$ cat config.mk
export PLATFORM = ihp-sg13g2
export DESIGN_NAME = program_loader
export DESIGN_NICKNAME = d
export VERILOG_FILES = /design/src/rtl/program_loader_pkg.sv /design/src/rtl/program_loader_byte_word_assembler.sv /design/src/rtl/program_loader.sv
export SDC_FILE = /design/constraint.sdc
export NUM_CORES = 1
export LEC_CHECK = 0
export BUFFER_PORTS_ARGS = -buffer_cell sg13g2_buf_2
export CORE_MARGIN = 22
export CORE_UTILIZATION = 30
export CTS_BUF_LIST = sg13g2_buf_8
export CTS_CLUSTER_DIAMETER = 50
export CTS_CLUSTER_SIZE = 7
export DETAILED_ROUTE_END_ITERATION = 8
export MAX_ROUTING_LAYER = Metal4
export PLACE_DENSITY = 0.45
export SLEW_MARGIN = 20
export SYNTH_ARGS = -nofsm -noshare
export SYNTH_HDL_FRONTEND = slang
export SYNTH_HIERARCHICAL = 1
export SYNTH_SLANG_ARGS = --single-unit
$ cat constraint.sdc
create_clock -name clk -period 3.94 [get_ports clk]
set_input_delay 0 -clock clk [delete_from_list [all_inputs] [get_ports clk]]
set_output_delay 0 -clock clk [all_outputs]
set_load 0.02 [all_outputs]
$ cat src/rtl/program_loader_pkg.sv
// Shared types and constants for the program loader.
package program_loader_pkg;

    localparam int unsigned LEN_WIDTH         = 16;
    localparam int unsigned BYTES_PER_WORD    = 4;
    localparam int unsigned BYTE_WIDTH        = 8;
    localparam int unsigned WORD_WIDTH        = BYTES_PER_WORD * BYTE_WIDTH;
    localparam int unsigned CNT_WIDTH         = $clog2(BYTES_PER_WORD);
    localparam logic [31:0] ADDR_BASE_DEFAULT = 32'h0040_0000;

    typedef enum logic [2:0] {
        ST_IDLE,
        ST_LEN_HI,
        ST_LEN_LO,
        ST_DATA,
        ST_WRITE,
        ST_CHK,
        ST_DONE,
        ST_ERROR
    } state_t;

    // States in which the loader accepts stream bytes.
    function automatic logic takes_bytes(input state_t s);
        return (s == ST_LEN_HI) || (s == ST_LEN_LO) || (s == ST_DATA) || (s == ST_CHK);
    endfunction

endpackage

$ cat src/rtl/program_loader_byte_word_assembler.sv
// Shifts stream bytes MSB-first into a word; flags the byte that completes it.
module byte_word_assembler
    import program_loader_pkg::*;
(
    input  logic                  clk,
    input  logic                  reset,
    input  logic                  clear,
    input  logic                  byte_en,
    input  logic [BYTE_WIDTH-1:0] byte_in,
    output logic [WORD_WIDTH-1:0] word_c,
    output logic                  word_ready_c
);

    localparam int unsigned HOLD_WIDTH = WORD_WIDTH - BYTE_WIDTH;

    logic [HOLD_WIDTH-1:0] shift_q;
    logic [CNT_WIDTH-1:0]  count_q;

    // Word as it stands once the current byte is appended.
    assign word_c       = {shift_q, byte_in};
    assign word_ready_c = byte_en && (count_q == CNT_WIDTH'(BYTES_PER_WORD - 1));

    // Shift register and byte counter; the counter wraps after each full word.
    always_ff @(posedge clk) begin
        if (reset || clear) begin
            shift_q <= '0;
            count_q <= '0;
        end else if (byte_en) begin
            shift_q <= word_c[HOLD_WIDTH-1:0];
            count_q <= count_q + CNT_WIDTH'(1);
        end
    end

endmodule

$ cat src/rtl/program_loader.sv
// Boot loader: fills program RAM from a length-prefixed, big-endian byte stream.
// Optional trailing XOR checksum enabled by PROGRAM_LOADER_CHECKSUM_EN.
module program_loader
    import program_loader_pkg::*;
#(
    parameter int unsigned           MEMORY_DEPTH = 32,
    parameter int unsigned           DATA_WIDTH   = 32,
    parameter logic [DATA_WIDTH-1:0] ADDR_BASE    = DATA_WIDTH'(ADDR_BASE_DEFAULT)
) (
    input  logic                  clk,
    input  logic                  reset,
    input  logic                  start,
    input  logic [BYTE_WIDTH-1:0] ByteIn,
    input  logic                  ByteValid,
    output logic                  ByteReady,
    output logic                  MemWrite,
    output logic [DATA_WIDTH-1:0] Address,
    output logic [DATA_WIDTH-1:0] WriteData,
    output logic                  Busy,
    output logic                  Done,
    output logic                  Error,
    output logic [LEN_WIDTH-1:0]  WordCount
);

    state_t                state_q, state_d;
    logic                  ready_d, memwrite_d, busy_d, done_d, error_d;
    logic [DATA_WIDTH-1:0] address_d, wdata_d;
    logic [LEN_WIDTH-1:0]  wordcount_d, length_q, length_d, index_q, index_d;
    logic [LEN_WIDTH-1:0]  len_rx_c;
    logic                  byte_acc_c, asm_clear_c, asm_en_c, word_ready_c;
    logic [WORD_WIDTH-1:0] word_c;
`ifdef PROGRAM_LOADER_CHECKSUM_EN
    logic [BYTE_WIDTH-1:0] chk_q, chk_d;
`endif

    assign byte_acc_c = ByteValid && ByteReady;
    assign asm_en_c   = byte_acc_c && (state_q == ST_DATA);
    assign len_rx_c   = {length_q[LEN_WIDTH-1:BYTE_WIDTH], ByteIn};

    byte_word_assembler u_asm (
        .clk          (clk),
        .reset        (reset),
        .clear        (asm_clear_c),
        .byte_en      (asm_en_c),
        .byte_in      (ByteIn),
        .word_c       (word_c),
        .word_ready_c (word_ready_c)
    );

    // State register.
    always_ff @(posedge clk) begin
        if (reset) state_q <= ST_IDLE;
        else       state_q <= state_d;
    end

    // Next state and next values of all registered outputs.
    always_comb begin
        state_d     = state_q;
        memwrite_d  = 1'b0;
        address_d   = Address;
        wdata_d     = WriteData;
        busy_d      = Busy;
        done_d      = Done;
        error_d     = Error;
        wordcount_d = WordCount;
        length_d    = length_q;
        index_d     = index_q;
        asm_clear_c = 1'b0;
`ifdef PROGRAM_LOADER_CHECKSUM_EN
        chk_d       = byte_acc_c ? (chk_q ^ ByteIn) : chk_q;
`endif
        unique case (state_q)
            ST_IDLE, ST_DONE, ST_ERROR: begin
                if (start) begin
                    state_d     = ST_LEN_HI;
                    busy_d      = 1'b1;
                    done_d      = 1'b0;
                    error_d     = 1'b0;
                    wordcount_d = '0;
                    length_d    = '0;
                    index_d     = '0;
                    asm_clear_c = 1'b1;
`ifdef PROGRAM_LOADER_CHECKSUM_EN
                    chk_d       = '0;
`endif
                end
            end
            ST_LEN_HI: begin
                if (byte_acc_c) begin
                    length_d = {ByteIn, BYTE_WIDTH'(0)};
                    state_d  = ST_LEN_LO;
                end
            end
            ST_LEN_LO: begin
                if (byte_acc_c) begin
                    length_d = len_rx_c;
                    if (len_rx_c == '0) begin
`ifdef PROGRAM_LOADER_CHECKSUM_EN
                        state_d = ST_CHK;
`else
                        state_d = ST_DONE;
                        busy_d  = 1'b0;
                        done_d  = 1'b1;
`endif
                    end else if (len_rx_c > LEN_WIDTH'(MEMORY_DEPTH)) begin
                        state_d = ST_ERROR;
                        busy_d  = 1'b0;
                        error_d = 1'b1;
                    end else begin
                        state_d = ST_DATA;
                    end
                end
            end
            ST_DATA: begin
                if (word_ready_c) begin
                    state_d    = ST_WRITE;
                    memwrite_d = 1'b1;
                    address_d  = ADDR_BASE + DATA_WIDTH'({index_q, CNT_WIDTH'(0)});
                    wdata_d    = DATA_WIDTH'(word_c);
                end
            end
            ST_WRITE: begin
                index_d     = index_q + LEN_WIDTH'(1);
                wordcount_d = WordCount + LEN_WIDTH'(1);
                if ((index_q + LEN_WIDTH'(1)) == length_q) begin
`ifdef PROGRAM_LOADER_CHECKSUM_EN
                    state_d = ST_CHK;
`else
                    state_d = ST_DONE;
                    busy_d  = 1'b0;
                    done_d  = 1'b1;
`endif
                end else begin
                    state_d = ST_DATA;
                end
            end
            ST_CHK: begin
`ifdef PROGRAM_LOADER_CHECKSUM_EN
                if (byte_acc_c) begin
                    busy_d = 1'b0;
                    if ((chk_q ^ ByteIn) == '0) begin
                        state_d = ST_DONE;
                        done_d  = 1'b1;
                    end else begin
                        state_d = ST_ERROR;
                        error_d = 1'b1;
                    end
                end
`else
                state_d = ST_IDLE;
                busy_d  = 1'b0;
`endif
            end
            default: state_d = ST_IDLE;
        endcase
        ready_d = takes_bytes(state_d);
    end

    // Registered outputs and datapath state.
    always_ff @(posedge clk) begin
        if (reset) begin
            ByteReady <= 1'b0;
            MemWrite  <= 1'b0;
            Address   <= '0;
            WriteData <= '0;
            Busy      <= 1'b0;
            Done      <= 1'b0;
            Error     <= 1'b0;
            WordCount <= '0;
            length_q  <= '0;
            index_q   <= '0;
`ifdef PROGRAM_LOADER_CHECKSUM_EN
            chk_q     <= '0;
`endif
        end else begin
            ByteReady <= ready_d;
            MemWrite  <= memwrite_d;
            Address   <= address_d;
            WriteData <= wdata_d;
            Busy      <= busy_d;
            Done      <= done_d;
            Error     <= error_d;
            WordCount <= wordcount_d;
            length_q  <= length_d;
            index_q   <= index_d;
`ifdef PROGRAM_LOADER_CHECKSUM_EN
            chk_q     <= chk_d;
`endif
        end
    end

endmodule

; After elaboration in Yosys (flattened, before gate mapping)
; Index checks and enable logic that the tools add are counted.
; Widths: inputs -> output; s select.
[word_totals]
reg_bits = 146
input_bits = 12
out_inout_bits = 85
wordCells = 98
[classes]
add_sub_neg = 4
n_lt_le_gt_ge = 1
eq_ne = 21
muxes = 32
bitwise_logic = 2
n_reduce_logical = 24
[ops]
columns = operator, count
row1 = $pmux 16 s2, 2
row2 = $pmux 16 s3, 1
row3 = $add 16x1->16 const B, 2
row4 = $mux 16, 2
row5 = $add 23x18->24 const A, 1
row6 = $mux 3, 7
row7 = $pmux 3 s6, 1
row8 = $eq 16x16->1, 1
row9 = $gt 16x6->1 const B, 1
row10 = $logic_not 16->1, 1
row11 = $eq 3x3->1 const B, 5
row12 = $mux 1, 15
row13 = $reduce_and 5->1, 3
row14 = $ne 2x2->1 const B, 7
row15 = $eq 3x2->1 const B, 4
row16 = $mux 8, 1
row17 = $reduce_and 4->1, 2
row18 = $eq 3x1->1 const B, 2
row19 = $reduce_bool 2->1, 3
row20 = $reduce_bool 3->1, 2
row21 = $logic_or 1x1->1, 4
row22 = $pmux 1 s4, 1
row23 = $reduce_and 2->1, 2
row24 = $reduce_bool 4->1, 1
row25 = other kinds (10), 13

; Longest topological paths before layout
; Gate-level depths: netlist of run 1.
[logic_depth]
word_depth = 9
depth_mapped = 13

; Cells and area by module
; Netlist of run 1, hierarchy kept.
[modules_own_cells]
columns = mod, n_inst, cells_per_inst, area_per_inst_um2, seq_area_each_um2
row1 = program_loader, 1, 656, 10175.0, 5143.8
row2 = byte_word_assembler, 1, 123, 2340.6, 1273.7

; Worst setup path before layout of run 1
; Ideal clock, no wire load.
[synth_path]
kind = register to register
from = register state_q[0]
to = register Address[2]
setup_time_ns = 0.126
arrival_ns = 1.554
required_time_ns = 3.814
setup_slack_ns = 2.259
path_stages_with_launch = 14
path_buffers = 6
cell_sequence = dfrbpq_1 buf_4 nand3_1 nor2_1 buf_8 buf_4 and3_1 and2_1 and2_1 buf_1 buf_1 buf_1 nand2_1 a21oi_1
[synth_via]
elab_chain_len = 4
[synth_rtl]
columns = element, line_no
row1 = start: declaration, program_loader.sv:25  ; state_t state_q, state_d;
row2 = start signal: assignment, program_loader.sv:53  ; else state_q <= state_d;
row3 = $eq 3x2->1, program_loader.sv:37  ; assign asm_en_c = byte_acc_c && (state_q == ST_DATA);
row4 = $logic_and 1x1->1, program_loader.sv:37
row5 = via asm_en_c, program_loader.sv:30  ; logic byte_acc_c, asm_clear_c, asm_en_c, word_ready_c;
row6 = $logic_and 1x1->1, program_loader_byte_word_assembler.sv:21  ; assign word_ready_c = byte_en && (count_q == CNT_WIDTH'(BYTES_PER_WORD - 1));
row7 = via word_ready_c, program_loader.sv:30
row8 = $reduce_and 2->1 (no line), n/a
row9 = end signal: assignment, program_loader.sv:178  ; Address <= address_d;
row10 = end: declaration, program_loader.sv:17  ; output logic [DATA_WIDTH-1:0] Address,
; The timed path passes the listed nets, and every way through them passes these cells.
; A chain may end at the register's enable or synchronous reset.

; Worst setup path after layout of run 1
[layout_path]
from = register ByteReady
to = register WriteData[3]
[layout_via]
elab_chain_len = 4
[layout_rtl]
columns = element, line_no
row1 = start: declaration, program_loader.sv:15  ; output logic ByteReady,
row2 = start signal: assignment, program_loader.sv:176  ; ByteReady <= ready_d;
row3 = $logic_and 1x1->1, program_loader.sv:36  ; assign byte_acc_c = ByteValid && ByteReady;
row4 = $logic_and 1x1->1, program_loader.sv:37
row5 = via asm_en_c, program_loader.sv:30
row6 = $logic_and 1x1->1, program_loader_byte_word_assembler.sv:21
row7 = via word_ready_c, program_loader.sv:30
row8 = $reduce_and 2->1 (no line), n/a
row9 = end signal: assignment, program_loader.sv:179  ; WriteData <= wdata_d;
row10 = end: declaration, program_loader.sv:18  ; output logic [DATA_WIDTH-1:0] WriteData,
; The timed path passes the listed nets, and every way through them passes these cells.

==> results of run 1 <==
[registers in the layout (all words and copies together) (netlist names), 2 cells and up]
register and cells:
Address 17, WordCount 16, WriteData 32, index_q 16, length_q 16, state_q 3, u_asm/count_q 2, u_asm/shift_q 24
[where the power goes]
part / internal (mW) / switching [mW]
Combinational: 0.0357 / 0.0875
Sequential: 1.81 / 0.00536
Clock: 0.910 / 0.446
[worst max-delay path, cell delays in order (launching register included)]
cell and delay (ps):
dfrbpq_1 190, nand3_1 160, nor2_1 250, and3_1 190
and2_1 120, and2_1 150, buf_1 210, buf_1 170
buf_1 180, buf_1 210, nand2_1 90, a21oi_1 70
[area by class of cell]
cell class,count,area share [%]
Tie cell,146,6.990
Sequential cell,131,42.33
Inverter,16,0.5745
Clock buffer,49,7.624
Clock inverter,3,0.1077
Timing Repair Buffer,147,8.546
Multi-Input combinational cell,541,33.82
[cell usage after synthesis]
library cell  instances
a21o_1                5
a21oi_1              97
a21oi_2              18
a221oi_1              7
a22oi_1               5
and2_1               10
and3_1               14
and4_1                4
buf_1                62
buf_16                2
buf_2                10
buf_4                11
buf_8                 3
dfrbpq_1            131
inv_1                16
mux2_1                4
mux4_1                1
nand2_1             146
nand2b_1             32
nand3_1              26
nand3b_1              8
nand4_1               9
nor2_1               56
nor2_2                3
nor2b_1               9
nor3_1                9
nor3_2                2
nor4_1                6
nor4_2                2
o21ai_1              26
or2_1                 7
or3_1                 4
or4_1                 3
tiehi                 2
tielo                 1
xnor2_1              18
xor2_1               10
[layer usage]
| metal | global-route usage [%] | up-vias | wire length [µm] |
|---|---|---|---|
| Metal1 | - | 3054 | - |
| Metal2 | 12.80 | 2415 | 12880 |
| Metal3 | 10.37 | 41 | 12890 |
| Metal4 | 0 | 0 | 243 |
| Metal5 | - | - | 0 |
[worst paths after layout]
kind,end,startpoint,slack (ps)
max,WriteData[3]$_SDFFE_PP0P_,ByteReady$_SDFF_PP0_,1820
min,Error$_SDFFE_PP0P_,ByteValid,70
max reg2reg,WriteData[3]$_SDFFE_PP0P_,ByteReady$_SDFF_PP0_,1820
min reg2reg,WriteData[29]$_SDFFE_PP0P_,u_asm/shift_q[21]$_SDFFE_PP0P_,290
[timing repair]
item                                   in CTS  in global routing
gates resized for setup                     0                  0
endpoints found under the hold margin      31                  0
setup buffers                               0                  0
hold buffers                                9                  0
[cells by family after synthesis]
group	share of synthesized area [%]
compound gates	12.76
xor+xnor	3.247
buf+inv	7.582
flops	51.28
mux	0.8843
other cells	0.1740
simple gates	24.08
[metrics by stage]
stage	std cells	setup WS, ps	instance area (µm²)	util (%)
floorplan	922	2259	13550	-
global placement	972	1899	13840	33.86
detailed placement	972	1808	13840	33.86
CTS	1033	1792	15160	37.09
global route	1033	1572	15160	37.09
finish	1033	1823	15160	37.09
==> run summary, run 1 <==
=================================================================================
Outcome ............................................................ finished with violations
Failing checks ..................................................... fanout limit
Number of fill cells ...............................................        2,697
Synth Register Bits ................................................          131
Worst Hold Margin ..................................................     70.49 ps
Largest net degree at the start of global routing ..................           17
Violation count after the first detailed-route iteration ...........          227
Commonest non-fill, non-tap cell in the layout .....................      nand2_1
Vias in the first global route .....................................        5,990
Max-fanout violation count .........................................            1
Number of core rows ................................................           53
Max-slew violation count ...........................................            0
Class of the most critical setup path .............................. flop to flop
Height of the die ..................................................     248.3 µm
Floorplan die width ................................................     248.3 µm
Number of antenna violations at the first check in global routing ..            0
Reg2reg path depth .................................................           11
DR vias ............................................................        5,510
Warning count from the yosys run ...................................            4
Highest-count cells in the layout ignoring fill and taps ........... 146 x nand2_1, 131 x dfrbpq_1, 131 x tiehi, 97 x a21oi_1, 81 x buf_2
Post-synth top area share ..........................................       51.28%
Initial Util .......................................................       30.62%
Post-route total power .............................................     3.301 mW
Tcrit/Tclk final ...................................................       53.73%
Overall track demand over capacity in global routing ...............       7.951%
Leakage dissipation ................................................      1652 nW
Placed wire-length estimate ........................................    19,970 µm
CTS tree ...........................................................         done
CP startpoint kind .................................................         flop
Mean routed wirelength per cell ....................................     25.18 µm
Post-synthesis to final-layout area growth .........................       21.12%
Number of well taps ................................................            0
Cells taking the most area after synthesis ......................... dfrbpq_1 51%, nand2_1 8.5%, a21oi_1 7.0%, buf_1 3.6%, nor2_1 3.2%
Max_cap viols ......................................................            0
Worst-margin pin slew ..............................................     523.7 ps
Count of cells along the worst hold path ...........................            4
Clk Latency, worst-skew pair .......................................       300 ps
Routability Congestion .............................................       0.6281
Wire length of the first global-routing pass .......................    40,630 µm
Ratio of routed vias to standard cells .............................        5.334
Average size of a mapped cell ......................................    16.07 µm²
Global route overflow ..............................................            0
Setup violation total in the final timing report ...................            0
Count of H-tree levels built during CTS ............................            5
Share of post-route cells with drive strength above 1 ..............       15.00%
Diode insertion count for antenna repair ...........................            0
Total CTS buffers ..................................................           49
Highest clock rate .................................................    472.4 MHz
Mapped cell area ...................................................   12,520 µm²
IO Pins ............................................................           97
Instance count of the mapped netlist ...............................          779
TritonRoute pass-1 iters ...........................................            4
Power density relative to cell area ................................ 217.7 nW/µm²
Setup skew after layout ............................................     4.437 ps
Tmin final .........................................................      2117 ps
Area of the multi-input gates ......................................     5127 µm²
Overall routed net length ..........................................    26,010 µm
Cell variety after synth ...........................................           37
Endpoint required time on the critical path ........................      4110 ps
Clock sink count ...................................................          131
Setup TNS after final layout .......................................         0 ps
Core Area ..........................................................   40,870 µm²
Register area share after synthesis ................................       51.28%
Full die area ......................................................   61,630 µm²
Data arrival time of the critical path .............................      2290 ps
CTS max path bufs ..................................................            3
Final antenna-violating net count ..................................            0
Worst voltage drop across the vdd grid .............................      6751 µV
CTS Root Buffer Type ...............................................        buf_8
Combined flip-flop and latch cell area .............................     6418 µm²
Final Hold Viols ...................................................            0
I/O Buffers ........................................................           81
Largest fanout on the critical path ................................            8
Critical path capture point type ...................................         flop
Slew margin rel. ...................................................       79.11%
# nets final .......................................................        1,044
DR DRC count .......................................................            0
Hold Crit Class .................................................... input pin to flop
Post-synthesis cell type with the largest combined area ............     dfrbpq_1
Setup repair after global routing missed its margin ................           no
Clock slew seen by the registers of the worst setup and hold paths .        30 ps
=================================================================================
Power figures use the tool's default switching activity.
==> run 2: changes to the inputs <==
==> constraint.sdc (replaced) <==
create_clock -name clk -period 2.1 [get_ports clk]
set_input_delay 0 -clock clk [delete_from_list [all_inputs] [get_ports clk]]
set_output_delay 0 -clock clk [all_outputs]
set_load 0.02 [all_outputs]
==> run 2 against run 1 <==
The run still ends with fanout limit unresolved; routed wire length down 1.6%; core utilization rose by 0.23 points; sequential power is 88% higher; non-clock buffer count rose by 9; clock power is 87% higher; critical path depth decreased by 5; first-iteration DRC count decreased by 17%; cell count up 0.87%; clock skew is essentially flat; worst hold slack worse by 22 ps; design area increased by 0.62%; combinational power is 85% higher.
==> run summary, run 2 (synthesized netlist as in run 1, its figures left out) <==
=================================================================================
Global route overflow ..............................................            0   unchanged
Highest-count cells in the layout ignoring fill and taps ........... 146 x nand2_1, 131 x dfrbpq_1, 131 x tiehi, 97 x a21oi_1, 84 x buf_2   was 146 x nand2_1, 131 x dfrbpq_1, 131 x tiehi, 97 x a21oi_1, 81 x buf_2
Overall routed net length ..........................................    25,600 µm   was 26,010 µm
Setup skew after layout ............................................     4.642 ps   was 4.437 ps
CTS tree ...........................................................         done   unchanged
Clock slew seen by the registers of the worst setup and hold paths .        30 ps   about the same
Worst-margin pin slew ..............................................     453.1 ps   was 523.7 ps
Power density relative to cell area ................................ 405.3 nW/µm²   was 217.7 nW/µm²
Capture point of the worst reg-to-reg path ......................... WordCount[13]$_SDFFE_PP0P_   was WriteData[3]$_SDFFE_PP0P_
Max-slew violation count ...........................................            0   unchanged
Height of the die ..................................................     248.3 µm   unchanged
IO Pins ............................................................           97   unchanged
Outcome ............................................................ finished with violations   unchanged
Busiest layer in global routing ....................................       Metal2   unchanged
Post-CTS Repair Setup Buffers ......................................            0   unchanged
Core Area ..........................................................   40,870 µm²   unchanged
Gates resized, CTS repair ..........................................            0   unchanged
GRT Metal3 Usage ...................................................       10.27%   was 10.37%
Max stage delay on crit path .......................................       360 ps   was 250 ps
Count of cells along the worst hold path ...........................            3   was 4
Wire length of the first global-routing pass .......................    39,870 µm   was 40,630 µm
Sequence of cells on the critical path ............................. or2_1 > o21ai_1 > and4_1 > nand4_1 > or3_1 > a21oi_1   was nand3_1 > nor2_1 > and3_1 > and2_1 > and2_1 > buf_1 > buf_1 > buf_1 > buf_1 > nand2_1 > a21oi_1
Largest fanout on the critical path ................................            7   was 8
Overall track demand over capacity in global routing ...............       7.806%   was 7.951%
Placed wire-length estimate ........................................    19,820 µm   was 19,970 µm
Critical path capture point type ...................................         flop   unchanged
Number of antenna violations at the first check in global routing ..            0   unchanged
Setup repair after global routing missed its margin ................           no   unchanged
Count of H-tree levels built during CTS ............................            5   unchanged
Leakage dissipation ................................................      1654 nW   was 1652 nW
Tmin final .........................................................      1731 ps   was 2117 ps
Failing checks ..................................................... fanout limit   unchanged
DR DRC count .......................................................            0   unchanged
Violation count after the first detailed-route iteration ...........          188   was 227
Number of core rows ................................................           53   unchanged
Class of the most critical setup path .............................. flop to flop   unchanged
Full die area ......................................................   61,630 µm²   unchanged
CP startpoint kind .................................................         flop   unchanged
Metal4 capacity usage during global routing ........................           0%   unchanged
Mean routed wirelength per cell ....................................     24.57 µm   was 25.18 µm
Number of well taps ................................................            0   unchanged
CTS max path bufs ..................................................            3   unchanged
Path length in cells of the critical path ..........................            6   was 11
Hold-fix buffers at CTS ............................................            8   was 9
Vias in the first global route .....................................        5,928   was 5,990
Total CTS buffers ..................................................           49   unchanged
Worst slack, placed ................................................     366.0 ps   was 1808 ps
End point of the most critical hold path ........................... WriteData[19]$_SDFFE_PP0P_   was Error$_SDFFE_PP0P_
Share of post-route cells with drive strength above 1 ..............       15.36%   was 15.00%
# nets final .......................................................        1,053   was 1,044
Largest net degree at the start of global routing ..................           17   unchanged
Cell family contributing the most delay on the critical path ....... simple AND/OR/NAND/NOR gates   unchanged
Setup violation total in the final timing report ...................            0   unchanged
DR vias ............................................................        5,431   was 5,510
WP buf/inv .........................................................            0   was 4
Launching point of the worst reg2reg path .......................... state_q[1]$_SDFF_PP0_   was ByteReady$_SDFF_PP0_
Max_cap viols ......................................................            0   unchanged
Commonest non-fill, non-tap cell in the layout .....................      nand2_1   unchanged
Clk Latency, worst-skew pair .......................................       300 ps   about the same
Setup slack of the most critical reg-to-reg path ...................       370 ps   was 1820 ps
Highest clock rate .................................................    577.7 MHz   was 472.4 MHz
Floorplan die width ................................................     248.3 µm   unchanged
Registers with the highest flip-flop counts ........................ WriteData x32, u_asm/shift_q x24, Address x17   unchanged
Number of flip-flops under the largest register name ...............           32   unchanged
Tcrit/Tclk final ...................................................       82.43%   was 53.73%
Setup TNS after final layout .......................................         0 ps   unchanged
Clock sink count ...................................................          131   unchanged
Diode insertion count for antenna repair ...........................            0   unchanged
Slack of the critical path .........................................     368.9 ps   was 1823 ps
Launch instance of the worst min-delay path ........................        reset   was ByteValid
Global-route track usage on Metal2 .................................       12.44%   was 12.80%
Register with the highest flop count ...............................    WriteData   unchanged
Max-fanout violation count .........................................            1   unchanged
CTS Root Buffer Type ...............................................        buf_8   unchanged
Initial Util .......................................................       30.62%   unchanged
Post-synthesis to final-layout area growth .........................       21.88%   was 21.12%
Worst voltage drop across the vdd grid .............................      8347 µV   was 6751 µV
Reg2reg path depth .................................................            6   was 11
I/O Buffers ........................................................           81   unchanged
Ratio of routed vias to standard cells .............................        5.212   was 5.334
Data arrival time of the critical path .............................      1900 ps   was 2290 ps
Routability Congestion .............................................       0.6217   was 0.6281
DP Area ............................................................   13,950 µm²   was 13,840 µm²
Post-route cell area ...............................................   15,250 µm²   was 15,160 µm²
Final antenna-violating net count ..................................            0   unchanged
Final Hold Viols ...................................................            0   unchanged
Endpoint required time on the critical path ........................      2270 ps   was 4110 ps
Cell with the biggest individual delay on the critical path ........      nand4_1   was nor2_1
Hold Crit Class .................................................... input pin to flop   unchanged
Slew margin rel. ...................................................       81.93%   was 79.11%
TritonRoute pass-1 iters ...........................................            4   unchanged
=================================================================================
==> run 2: cell count changes in the layout (fill, tap and decap cells not counted) <==
cell           change
buf_2              +3
buf_8              +2
dlygate4sd3_1      -1
buf_1              +5
==> run 2: worst max-delay path by stage <==
stage,from,endpoint,slack [ps]
5_1_grt,index_q[5]$_SDFFE_PP0P_,Done$_SDFFE_PP0P_,190
4_1_cts,state_q[1]$_SDFF_PP0_,WordCount[13]$_SDFFE_PP0P_,340
2_1_floorplan,state_q[0]$_SDFF_PP0_,Address[2]$_SDFFE_PP0P_,420
3_5_place_dp,state_q[1]$_SDFF_PP0_,WordCount[13]$_SDFFE_PP0P_,370
6_report,state_q[1]$_SDFF_PP0_,WordCount[13]$_SDFFE_PP0P_,370
3_3_place_gp,index_q[5]$_SDFFE_PP0P_,Done$_SDFFE_PP0P_,370
==> run 2: metal layers <==
metal	up-vias	routed length (µm)
Metal2	2338	12470
Metal3	27	12830
Metal1	3066	-
Metal5	-	0
Metal4	0	307
==> run 2: layout make-up <==
| cell class | instances | area, µm² |
|---|---|---|
| clock buffers | 49 | 1156 |
| clock inverters | 3 | 16.33 |
| fillers | 2674 | 25620 |
| inverters | 16 | 87.09 |
| multi-input cells | 541 | 5127 |
| flip-flops and latches | 131 | 6418 |
| tie cells | 146 | 1060 |
| repair buffers | 156 | 1390 |
==> run 2: per-stage QoR <==
step / util [%] / hold WS [ps] / std cells / power [mW]
after floorplan: - / 111.2 / 922 / 3.616
after global placement: 34.14 / 243.2 / 982 / 3.662
after detailed placement: 34.14 / 247.6 / 982 / 3.661
after CTS: 37.32 / 33.07 / 1042 / 6.244
after global routing: 37.32 / 56.58 / 1042 / 6.395
final: 37.32 / 48.92 / 1042 / 6.183
==> run 2: worst register-to-register path: stages (launching register included) <==
cell and delay [ps]:
dfrbpq_1 180, or2_1 140, o21ai_1 290, and4_1 340
nand4_1 370, or3_1 220, a21oi_1 80
==> run 2: power breakdown <==
group	total [mW]	switching [mW]	internal (mW)
registers	3.42	0.0115	3.40
clock network	2.54	0.830	1.71
logic	0.228	0.162	0.0660
total	6.18	1.00	5.18
